## config.mk

```make
export PLATFORM = ihp-sg13g2
export DESIGN_NAME = writeback_unit
export DESIGN_NICKNAME = d
export VERILOG_FILES = /design/src/rtl/writeback_unit.sv
export SDC_FILE = /design/constraint.sdc
export NUM_CORES = 1
export LEC_CHECK = 0
export ABC_CLOCK_PERIOD_IN_PS = 1070
export BUFFER_PORTS_ARGS = -buffer_cell sg13g2_buf_2
export CAP_MARGIN = 20
export CORE_MARGIN = 24
export CORE_UTILIZATION = 48
export CTS_CLUSTER_DIAMETER = 60
export DETAILED_ROUTE_END_ITERATION = 10
export GPL_ROUTABILITY_DRIVEN = 0
export PLACE_DENSITY = 0.79
export SYNTH_ARGS = -nofsm -noshare
export SYNTH_HDL_FRONTEND = slang
export SYNTH_SLANG_ARGS = --single-unit
```

## constraint.sdc

```tcl
create_clock -name clk -period 1.07 [get_ports clk]
set_input_delay 0.214 -clock clk [delete_from_list [all_inputs] [get_ports clk]]
set_output_delay 0.214 -clock clk [all_outputs]
set_load 0.01 [all_outputs]
```

## src/rtl/writeback_unit.sv

```systemverilog
// rtl/writeback_unit.sv - writeback stage: register-file writes, memory load/store, timeout abort
//
// Ports:
//   clk, reset          clock; asynchronous active-low reset
//   valid_in, ready     instruction handshake (ready only in IDLE)
//   opcode_in, alu_res, ra_in   presented instruction, ALU result, store data
//   mem_req, mem_we, mem_addr, mem_wdata, mem_rdata, mem_ack   memory port
//   we, opcode_out, data_out    register-file write port
//   err                 sticky memory-timeout flag
//   retire_cnt          retired-instruction counter (wraps)

module writeback_unit #(
    parameter int TIMEOUT = 15
) (
    input  logic        clk,
    input  logic        reset,
    input  logic        valid_in,
    output logic        ready,
    input  logic [15:0] opcode_in,
    input  logic [7:0]  alu_res,
    input  logic [7:0]  ra_in,
    output logic        mem_req,
    output logic        mem_we,
    output logic [7:0]  mem_addr,
    output logic [7:0]  mem_wdata,
    input  logic [7:0]  mem_rdata,
    input  logic        mem_ack,
    output logic        we,
    output logic [15:0] opcode_out,
    output logic [7:0]  data_out,
    output logic        err,
    output logic [15:0] retire_cnt
);

    localparam int CW = (TIMEOUT < 2) ? 1 : $clog2(TIMEOUT + 1);

    typedef enum logic [1:0] {
        IDLE   = 2'd0,
        MEM_RD = 2'd1,
        MEM_WR = 2'd2,
        WRITE  = 2'd3
    } state_t;

    state_t         state, state_d;
    logic [15:0]    op_q;
    logic [CW-1:0]  wait_cnt;
    logic [3:0]     cls;
    logic           cls_alu;
    logic           cls_imm;
    logic           cls_ld;
    logic           cls_st;
    logic           in_mem;
    logic           timeout_hit;
    logic           retire_inc;

    assign cls     = opcode_in[15:12];
    assign cls_alu = (cls >= 4'h1) && (cls <= 4'h6);
    assign cls_imm = (cls == 4'hF);
    assign cls_ld  = (cls == 4'hD);
    assign cls_st  = (cls == 4'h7);

    assign in_mem = (state == MEM_RD) || (state == MEM_WR);
    // The wait counter holds the number of completed wait cycles; the edge that
    // closes cycle number TIMEOUT aborts unless an ack is sampled on it.
    assign timeout_hit = in_mem && !mem_ack && (wait_cnt == CW'(TIMEOUT - 1));

    assign ready   = (state == IDLE);
    assign we      = (state == WRITE);
    assign mem_req = in_mem;
    assign mem_we  = (state == MEM_WR);

    always_ff @(posedge clk or negedge reset) begin
        if (!reset) begin
            state <= IDLE;
        end else begin
            state <= state_d;
        end
    end

    always_comb begin
        state_d    = state;
        retire_inc = 1'b0;
        case (state)
            IDLE: begin
                if (valid_in) begin
                    if (cls_alu || cls_imm) begin
                        state_d = WRITE;
                    end else if (cls_ld) begin
                        state_d = MEM_RD;
                    end else if (cls_st) begin
                        state_d = MEM_WR;
                    end else begin
                        // Unused classes retire immediately with no side effects.
                        retire_inc = 1'b1;
                    end
                end
            end
            MEM_RD: begin
                if (mem_ack) begin
                    state_d = WRITE;
                end else if (timeout_hit) begin
                    state_d = IDLE;
                end
            end
            MEM_WR: begin
                if (mem_ack) begin
                    state_d    = IDLE;
                    retire_inc = 1'b1;
                end else if (timeout_hit) begin
                    state_d = IDLE;
                end
            end
            WRITE: begin
                state_d    = IDLE;
                retire_inc = 1'b1;
            end
            default: state_d = IDLE;
        endcase
    end

    always_ff @(posedge clk or negedge reset) begin
        if (!reset) begin
            op_q       <= '0;
            wait_cnt   <= '0;
            mem_addr   <= '0;
            mem_wdata  <= '0;
            opcode_out <= '0;
            data_out   <= '0;
            err        <= 1'b0;
            retire_cnt <= '0;
        end else begin
            if (retire_inc) begin
                retire_cnt <= retire_cnt + 16'd1;
            end
            case (state)
                IDLE: begin
                    wait_cnt <= '0;
                    if (valid_in) begin
                        op_q <= opcode_in;
                        if (cls_alu) begin
                            opcode_out <= {4'b1101, opcode_in[11:10], 10'b0};
                            data_out   <= alu_res;
                        end else if (cls_imm) begin
                            opcode_out <= opcode_in;
                            data_out   <= opcode_in[7:0];
                        end else if (cls_ld) begin
                            mem_addr <= opcode_in[7:0];
                        end else if (cls_st) begin
                            mem_addr  <= opcode_in[7:0];
                            mem_wdata <= ra_in;
                        end
                    end
                end
                MEM_RD, MEM_WR: begin
                    if (mem_ack) begin
                        wait_cnt <= '0;
                        if (state == MEM_RD) begin
                            data_out   <= mem_rdata;
                            opcode_out <= op_q;
                        end
                    end else if (timeout_hit) begin
                        wait_cnt <= '0;
                        err      <= 1'b1;
                    end else begin
                        wait_cnt <= wait_cnt + 1'b1;
                    end
                end
                default: wait_cnt <= '0;
            endcase
        end
    end

endmodule

```

==> flow_summary.yaml, run 1 <==
clock_tree:
  clk_pin_slew_ps: 30
  cts_tree: "done"
  clockBufferDepth: 2
  htreeDepth: 4
  cts.sinks: 79
  root_buffer: "buf_4"
  ctsHoldBuffers: 0
  cts_buffers: 17
  clk_latency_ps: 330
placement:
  io_buffers: 104
  hpwl_mm: 11.4
  place_area_um2: 7970
power:
  p_leak_nw: 354
  swShare: 0.252
  power_density_nw_per_um2: 1410
  clockPowerShare: 0.168
  p_switching_mw: 3.09
  power_frac_comb: 0.336
  p_seq_frac: 0.496
  irDropWorstVdd_uv: 13600
  intPower_mw: 9.17
detailed_routing:
  wl_metal2_mm: 8.01
  drt_iter0_drc: 161
  route.metal3.wl_mm: 6.10
  post-route-drc-count: 0
  metal4_length_um: 142
  avgRoutedWirePerCell_um: 28.4
  drt_pass1_iterations: 4
  wl_mm: 14.2
  drtAntennaViolNets: 0
  vias: 2863
  viasPerCell: 5.70
setup_path:
  timing.rr.start: "state[0]"
  worstSetupStartpointType: "flip-flop"
  end_kind: "flip-flop"
  cpMaxStageDelayCell: "dfrbpq_2"
  worstPathCellList: "buf_2 -> nor2_2 -> and2_2 -> nand4_1 -> nand2_2 -> buf_8 -> mux2_1"
  cpPeakStageDelay_ps: 200
  critPathMaxFanout: 8
  crit_path_start: "state[0]"
  crit_type: "reg2reg"
  reg2reg_depth: 7
  worst_ep_arrival_time_ps: 1370
  crit_required_ps: 1280
floorplan:
  core_area_um2: 13300
  tapCellCount: 0
  die_h_um: 165
  io_pins: 105
  initial_core_util: 0.498
  num_rows: 30
  die_w_um: 165
  dieArea_um2: 27300
sta:
  drv_fanout: 1
  worst_pin_slew_ps: 265
  fin_crit_ps: 1150
  finalCritPeriodShare: 1.08
  setup_violations: 44
  skew_ps: 3.28
  fmax_mhz: 867
  holdWs_ps: 72.3
  setup_ws_ps: -83.5
  hold_viol: 0
  rsz0062_at_grt: "yes"
  relSlewSlack: 0.894
  drv_slew: 0
synth:
  synth_top_area_share: 0.585
  avgSynthCellArea_um2: 21.4
  synth_top_area_cell: "dfrbpq_1"
  post-synth-top-count-cell: "dfrbpq_1"
  synth_flop_cell: "dfrbpq_1"
  synthTopCellsByArea: "dfrbpq_1, mux2_1, nand2_1"
  ys_types: 28
  netlist_instances: 309
  yosysSeqAreaShare: 0.585
  ys_seq_elements: 79
  ys_warn_count: 1
  synth_commonest_cells: "dfrbpq_1, mux2_1, nand2_1, xnor2_1, o21ai_1"
  syn_area_um2: 6610
  synth_nets: 353
global_route:
  grt_start_max_net_pins: 17
  antenna_found_initial: 0
  grtUsageTotal: 0.0710
  gr-total-overflow: 0
  grt_first_pass_wirelength_mm: 21.1
  grt_pass1_vias: 3100
run_status:
  status: "finished, violations left"
  violations: "max-fanout violations, negative setup slack"
finish:
  fin_util: 0.656
  syn_to_final_growth_pct: 31.7
  nets: 533
  antennaDiodeCount: 0
  num-fill-cells: 635
  final_cell_area_um2: 8710
  drive_gt1_frac: 0.375
job:
  max-cap-violations: 0
worst_hold_path:
  hold_class: "in2reg"
  min_path_cells: 2
  min-delay-start: "ra_in[7]"
==> metal layers <==
layer / GRT usage / vias up / share of wire
Metal5: 0 / - / 0
Metal4: 0.00101 / 0 / 0.010
Metal3: 0.113 / 33 / 0.43
Metal2: 0.178 / 1323 / 0.56
Metal1: - / 1507 / -
==> area by class of cell <==
class                   instances  area, µm²  area share
repair buffers                177       1720       0.197
clock inverters                 1       5.44    0.000625
flip-flops and latches         79       3880       0.445
clock buffers                  31        494      0.0567
multi-input cells             206       2560       0.294
inverters                       8       49.0     0.00562
==> placed cells by master (no fill, tap or decap) <==
cell type / n
nor2_2: 4
a21o_1: 2
nand4_1: 11
and3_1: 4
dfrbpq_1: 75
nor2b_2: 1
nor4_2: 1
xnor2_1: 15
nand3_1: 7
buf_8: 27
and4_1: 2
inv_1: 8
nand2b_2: 1
a221oi_1: 1
nor3_1: 2
nor2b_1: 1
a21oi_1: 5
inv_4: 1
nor2_1: 6
buf_4: 5
buf_2: 125
nand2_1: 28
buf_1: 51
o21ai_1: 12
and2_1: 8
a22oi_1: 10
xor2_1: 5
nand2_2: 18
dfrbpq_2: 4
and2_2: 1
nand2b_1: 2
or2_1: 3
mux2_1: 56
==> critical path, delay by kind of cell, from the launching register on <==
kind	cells	cell delay [ps]
AND/OR/NAND/NOR	4	450
multiplexers	1	170
flip-flops	1	200
buffers and inverters	2	210
==> cell families after synthesis <==
kind of cell	synth area share
AND/OR/NAND/NOR	0.132
flip-flops	0.585
multiplexers	0.154
AO/OA/AOI/OAI	0.0458
buffers and inverters	0.0390
XOR/XNOR	0.0439
==> stage by stage <==
stage | power, mW | instances | setup WS [ps] | setup TNS, ps
floorplan | 8.27 | 309 | -59.9 | -486
global placement | 9.70 | 462 | -165 | -4740
detailed placement | 9.86 | 462 | -196 | -5770
CTS | 12.1 | 501 | -58.0 | -1670
global route | 12.9 | 502 | -149 | -5700
finish | 12.3 | 502 | -83.5 | -2160
==> sequential cells by signal (all words and copies together) (netlist names) <==
| signal | count |
|---|---|
| err | 1 |
| data_out | 8 |
| wait_cnt | 4 |
| mem_wdata | 8 |
| retire_cnt | 16 |
| op_q | 16 |
| opcode_out | 16 |
| mem_addr | 8 |
| state | 2 |
==> power by group through the flow <==
stage / sequential (mW) / combinational (mW) / clock (mW)
finish: 6.08 / 4.12 / 2.06
floorplan: 6.23 / 2.04 / 0
global placement: 6.08 / 3.62 / 0
global route: 6.18 / 4.48 / 2.24
CTS: 6.09 / 3.91 / 2.11
detailed placement: 6.13 / 3.73 / 0
==> final timing paths <==
kind                                  endpoint  slack, ps
worst max register to register     data_out[5]        -80
max in group asynchronous       opcode_out[14]        600
worst max-delay path               data_out[5]        -80
worst min register to register  retire_cnt[15]        280
min in group asynchronous       retire_cnt[13]        250
worst min-delay path              mem_wdata[7]         70
==> what timing repair did <==
action,4_1_cts,5_1_grt
endpoints found under the setup margin,40,69
gates resized for setup,17,24
endpoints found under the hold margin,0,0
setup buffers,7,1
pin swaps,9,15
(Power assumes the default switching activity.)
==> run 2, diff against run 1 <==
--- a/config.mk
+++ b/config.mk
@@ -9,11 +9,12 @@
 export BUFFER_PORTS_ARGS = -buffer_cell sg13g2_buf_2
 export CAP_MARGIN = 20
 export CORE_MARGIN = 24
-export CORE_UTILIZATION = 48
+export CORE_UTILIZATION = 49
+export CTS_BUF_LIST = sg13g2_buf_8
 export CTS_CLUSTER_DIAMETER = 60
 export DETAILED_ROUTE_END_ITERATION = 10
 export GPL_ROUTABILITY_DRIVEN = 0
-export PLACE_DENSITY = 0.79
+export PLACE_DENSITY = 0.8
 export SYNTH_ARGS = -nofsm -noshare
 export SYNTH_HDL_FRONTEND = slang
 export SYNTH_SLANG_ARGS = --single-unit
==> run 2 against run 1 <==
  * The flow still finishes with violations (max-fanout violations, negative setup slack)
  * Via count is 4.8% higher
  * First-iteration DRC count down 0.62%
  * Wire length rose by 2.1%
  * Total power up 2.2%
  * Register-to-register slack lost 30 ps
  * Critical endpoint is now retire_cnt[4]
  * Final cell count rose by 1.4%
  * Critical path type unchanged
==> flow_summary.yaml, run 2 (synthesis gave the netlist of run 1 again) <==
global_route:
  grt_first_pass_wirelength_mm: 21.7
  grt_start_max_net_pins: 17
  antenna_found_initial: 0
  gr-total-overflow: 0
  grtUsageTotal: 0.0728
  grt_pass1_vias: 3136
sta:
  rsz0062_at_grt: "yes"
  relSlewSlack: 0.900
  setup_violations: 41
  finalCritPeriodShare: 1.11
  holdWs_ps: 182
  drv_fanout: 1
  setup_ws_ps: -113
  worst_pin_slew_ps: 252
  fin_crit_ps: 1180
  drv_slew: 0
  skew_ps: 10.1
  hold_viol: 0
  fmax_mhz: 846
floorplan:
  die_h_um: 164
  io_pins: 105
  tapCellCount: 0
  initial_core_util: 0.502
  num_rows: 30
  die_w_um: 164
  dieArea_um2: 26900
  core_area_um2: 13200
power:
  power_density_nw_per_um2: 1420
  irDropWorstVdd_uv: 17400
  p_leak_nw: 351
detailed_routing:
  drt_pass1_iterations: 4
  drtAntennaViolNets: 0
  avgRoutedWirePerCell_um: 28.6
  wl_mm: 14.5
  viasPerCell: 5.89
  drt_iter0_drc: 160
  post-route-drc-count: 0
  vias: 2999
clock_tree:
  cts.sinks: 79
  cts_buffers: 17
  htreeDepth: 4
  cts_tree: "done"
  root_buffer: "buf_8"
  clk_latency_ps: 230
  clockBufferDepth: 2
  clk_pin_slew_ps: 30
finish:
  final_common_cell: "buf_2"
  antennaDiodeCount: 0
  nets: 540
  drive_gt1_frac: 0.361
  final_cell_area_um2: 8810
  syn_to_final_growth_pct: 33.2
  top_regs: "op_q x16, opcode_out x16, retire_cnt x16"
  final_cell_mix: "buf_2, dfrbpq_1, mux2_1, buf_1, buf_8"
job:
  max-cap-violations: 0
setup_path:
  crit_type: "reg2reg"
  end_kind: "flip-flop"
  worst_ep_arrival_time_ps: 1280
  critPathMaxFanout: 8
  reg2reg_slack_ps: -110
  worstSetupStartpointType: "flip-flop"
  crit_required_ps: 1170
  reg2reg_depth: 8
placement:
  hpwl_mm: 11.4
  place_area_um2: 7970
  io_buffers: 104
run_status:
  status: "finished, violations left"
  violations: "max-fanout violations, negative setup slack"
worst_hold_path:
  min_path_cells: 2
  hold_class: "in2reg"
-- run 2: worst paths after layout --
check	from	endpoint
max	state[0]	retire_cnt[4]
min	ra_in[6]	mem_wdata[6]
max reg2reg	state[0]	retire_cnt[4]
min reg2reg	err	err
max in group asynchronous	reset	mem_wdata[7]
min in group asynchronous	reset	op_q[12]
-- run 2: per-stage QoR --
step	setup slack (ps)	power [mW]	std cells	util	setup TNS, ps
after detailed placement	-186	9.82	465	0.605	-6150
after CTS	-43.7	12.3	505	0.658	-837
after floorplan	-59.9	8.27	309	-	-486
after global routing	-183	13.2	509	0.669	-4620
final	-113	12.5	509	0.669	-2090
after global placement	-112	9.66	465	0.605	-3030
-- run 2: critical path, stage by stage (launching register included) --
cell and delay (ps):
dfrbpq_2 190, buf_1 80, nor2_2 80, nand2_2 60
o21ai_1 180, buf_2 170, buf_1 90, nand3_1 90
xnor2_1 110
-- run 2: power breakdown --
group | internal (mW) | total [mW] | switching, mW
Combinational | 2.51 | 4.46 | 1.95
Sequential | 5.68 | 6.06 | 0.383
Clock | 1.20 | 2.02 | 0.820
-- run 2: metal layers --
metal / routed length [µm] / up-vias / GRT usage / part of all wire
Metal1: - / 1534 / - / -
Metal2: 7490 / 1377 / 0.179 / 0.51
Metal3: 6660 / 86 / 0.118 / 0.46
Metal4: 387 / 2 / 0.000340 / 0.027
Metal5: 7 / - / 0 / 0.00048
-- run 2: layout make-up --
class	instances	area (µm²)
Clock inverter	15	81.6
Fill cell	590	4370
Inverter	8	43.5
Timing Repair Buffer	184	1850
Multi-Input combinational cell	206	2550
Sequential cell	79	3880
Clock buffer	17	401
-- run 2: timing repair --
| action | in CTS | in global routing |
|---|---|---|
| hold buffers | 0 | 0 |
| setup endpoints to repair | 46 | 75 |
| resized for setup | 28 | 24 |
| setup buffers | 8 | 5 |
| pin swaps | 9 | 10 |
==> run 3, diff against run 2 <==
--- a/config.mk
+++ b/config.mk
@@ -9,12 +9,12 @@
 export BUFFER_PORTS_ARGS = -buffer_cell sg13g2_buf_2
 export CAP_MARGIN = 20
 export CORE_MARGIN = 24
-export CORE_UTILIZATION = 49
-export CTS_BUF_LIST = sg13g2_buf_8
+export CORE_UTILIZATION = 48
+export CTS_BUF_LIST = sg13g2_buf_16
 export CTS_CLUSTER_DIAMETER = 60
 export DETAILED_ROUTE_END_ITERATION = 10
 export GPL_ROUTABILITY_DRIVEN = 0
-export PLACE_DENSITY = 0.8
+export PLACE_DENSITY = 0.79
 export SYNTH_ARGS = -nofsm -noshare
 export SYNTH_HDL_FRONTEND = slang
 export SYNTH_SLANG_ARGS = --single-unit
==> run 3 against run 2 <==
  * The run still ends with max-fanout violations, negative setup slack unresolved
  * Global-route usage fell by 0.053 points
  * First-iteration DRC count rose by 28%
  * Sequential power rose by 0.7%
  * Critical endpoint is now data_out[3]
  * Largest cell class unchanged
  * Highest routed layer unchanged
==> flow_summary.yaml, run 3 (synthesis gave the netlist of run 1 again) <==
run_status:
  status: "finished, violations left"
  violations: "max-fanout violations, negative setup slack"
floorplan:
  dieArea_um2: 27300
  io_pins: 105
  die_w_um: 165
  tapCellCount: 0
  initial_core_util: 0.498
  die_h_um: 165
  core_area_um2: 13300
  num_rows: 30
clock_tree:
  clk_latency_ps: 210
  root_buffer: "buf_16"
  cts_buffers: 17
  cts_tree: "done"
  htreeDepth: 4
  cts.sinks: 79
  clk_pin_slew_ps: 20
  clockBufferDepth: 2
sta:
  skew_ps: 4.00
  fin_crit_ps: 1120
  fmax_mhz: 892
  rsz0062_at_grt: "yes"
  drv_fanout: 1
  holdWs_ps: 195
  worst_pin_slew_ps: 268
  drv_slew: 0
  hold_viol: 0
  setup_violations: 25
  relSlewSlack: 0.893
  setup_ws_ps: -51.4
  finalCritPeriodShare: 1.05
power:
  p_switching_mw: 3.32
  swShare: 0.245
  intPower_mw: 10.3
  p_seq_frac: 0.449
  irDropWorstVdd_uv: 20000
  power_density_nw_per_um2: 1510
  clockPowerShare: 0.245
  power_frac_comb: 0.306
  p_leak_nw: 345
  power_mw: 13.6
global_route:
  grtUsageTotal: 0.0722
  gr-total-overflow: 0
  grt_start_max_net_pins: 17
  grt_pass1_vias: 3108
  antenna_found_initial: 0
  grt_first_pass_wirelength_mm: 21.4
setup_path:
  crit_required_ps: 1160
  end_kind: "flip-flop"
  cp_top_family: "buffers and inverters"
  worstPathCellList: "xor2_1 -> buf_2 -> a221oi_1 -> buf_4 -> nand2_2 -> nand2_1 -> mux2_1"
  cpPeakStageDelay_ps: 200
  worstSetupStartpointType: "flip-flop"
  cp.buffers_inverters: 2
  cpMaxStageDelayCell: "buf_4"
  worst_ep_arrival_time_ps: 1210
  critPathMaxFanout: 8
  reg2reg_slack_ps: -50
  crit_type: "reg2reg"
finish:
  final_common_cell: "buf_2"
  final_cell_mix: "buf_2, dfrbpq_1, mux2_1, buf_1, nand2_1"
  antennaDiodeCount: 0
  syn_to_final_growth_pct: 36.4
  fin_util: 0.679
  top_regs: "op_q x16, opcode_out x16, retire_cnt x16"
  drive_gt1_frac: 0.363
  layout.cells.non_filler: 499
  nets: 530
detailed_routing:
  drt_pass1_iterations: 4
  wl_mm: 14.6
  viasPerCell: 5.85
  vias: 2917
  drtAntennaViolNets: 0
  avgRoutedWirePerCell_um: 29.3
  post-route-drc-count: 0
  drt_iter0_drc: 205
placement:
  hpwl_mm: 11.4
  post-place-ws_ps: -196
  io_buffers: 104
  placed_cells: 462
worst_hold_path:
  hold_class: "in2reg"
job:
  max-cap-violations: 0
-- run 3: what timing repair did --
item                                    CTS  global route
cloned                                    0             0
pin swaps                                13            13
hold buffers                              0             0
endpoints found under the setup margin   38            49
setup buffers                             3             3
resized for setup                        14            19
-- run 3: power by group through the flow --
stage	logic [mW]	registers [mW]	clock network [mW]
after floorplan	2.04	6.23	0
after global placement	3.62	6.08	0
after detailed placement	3.73	6.13	0
after CTS	3.87	6.11	3.36
after global routing	4.50	6.20	3.49
final	4.15	6.10	3.33
-- run 3: path summary, 6_finish.rpt --
kind                                start              to  cells past startpoint
max                              state[0]     data_out[3]                      7
min                              ra_in[7]    mem_wdata[7]                      2
max reg2reg                      state[0]     data_out[3]                      7
min reg2reg                retire_cnt[15]  retire_cnt[15]                      1
max in group asynchronous           reset        state[1]                      3
min in group asynchronous           reset  retire_cnt[13]                      2
-- run 3: worst register-to-register path: stages (launching register included) --
cell	delay, ps
dfrbpq_2	190
xor2_1	120
buf_2	110
a221oi_1	150
buf_4	200
nand2_2	90
nand2_1	60
mux2_1	90
-- run 3: per-layer routing --
metal   up-vias  track usage  wire length, µm
Metal5        -            0                3
Metal3       52        0.111             6120
Metal2     1352        0.182             8160
Metal4        2      0.00370              325
Metal1     1511            -                -
-- run 3: cell type report --
class | instances | area (µm²)
multi-input combinational | 206 | 2550
timing repair buffer | 174 | 1690
clock buffer | 17 | 771
inverter | 8 | 43.5
fill | 612 | 4260
sequential | 79 | 3880
clock inverter | 15 | 81.6
-- run 3: through the flow --
| stage | TNS (ps) | cell area, µm² |
|---|---|---|
| 5_1_grt | -2410 | 9020 |
| 3_3_place_gp | -4740 | 7970 |
| 6_report | -618 | 9020 |
| 2_1_floorplan | -486 | 6620 |
| 4_1_cts | -529 | 8880 |
| 3_5_place_dp | -5770 | 7970 |
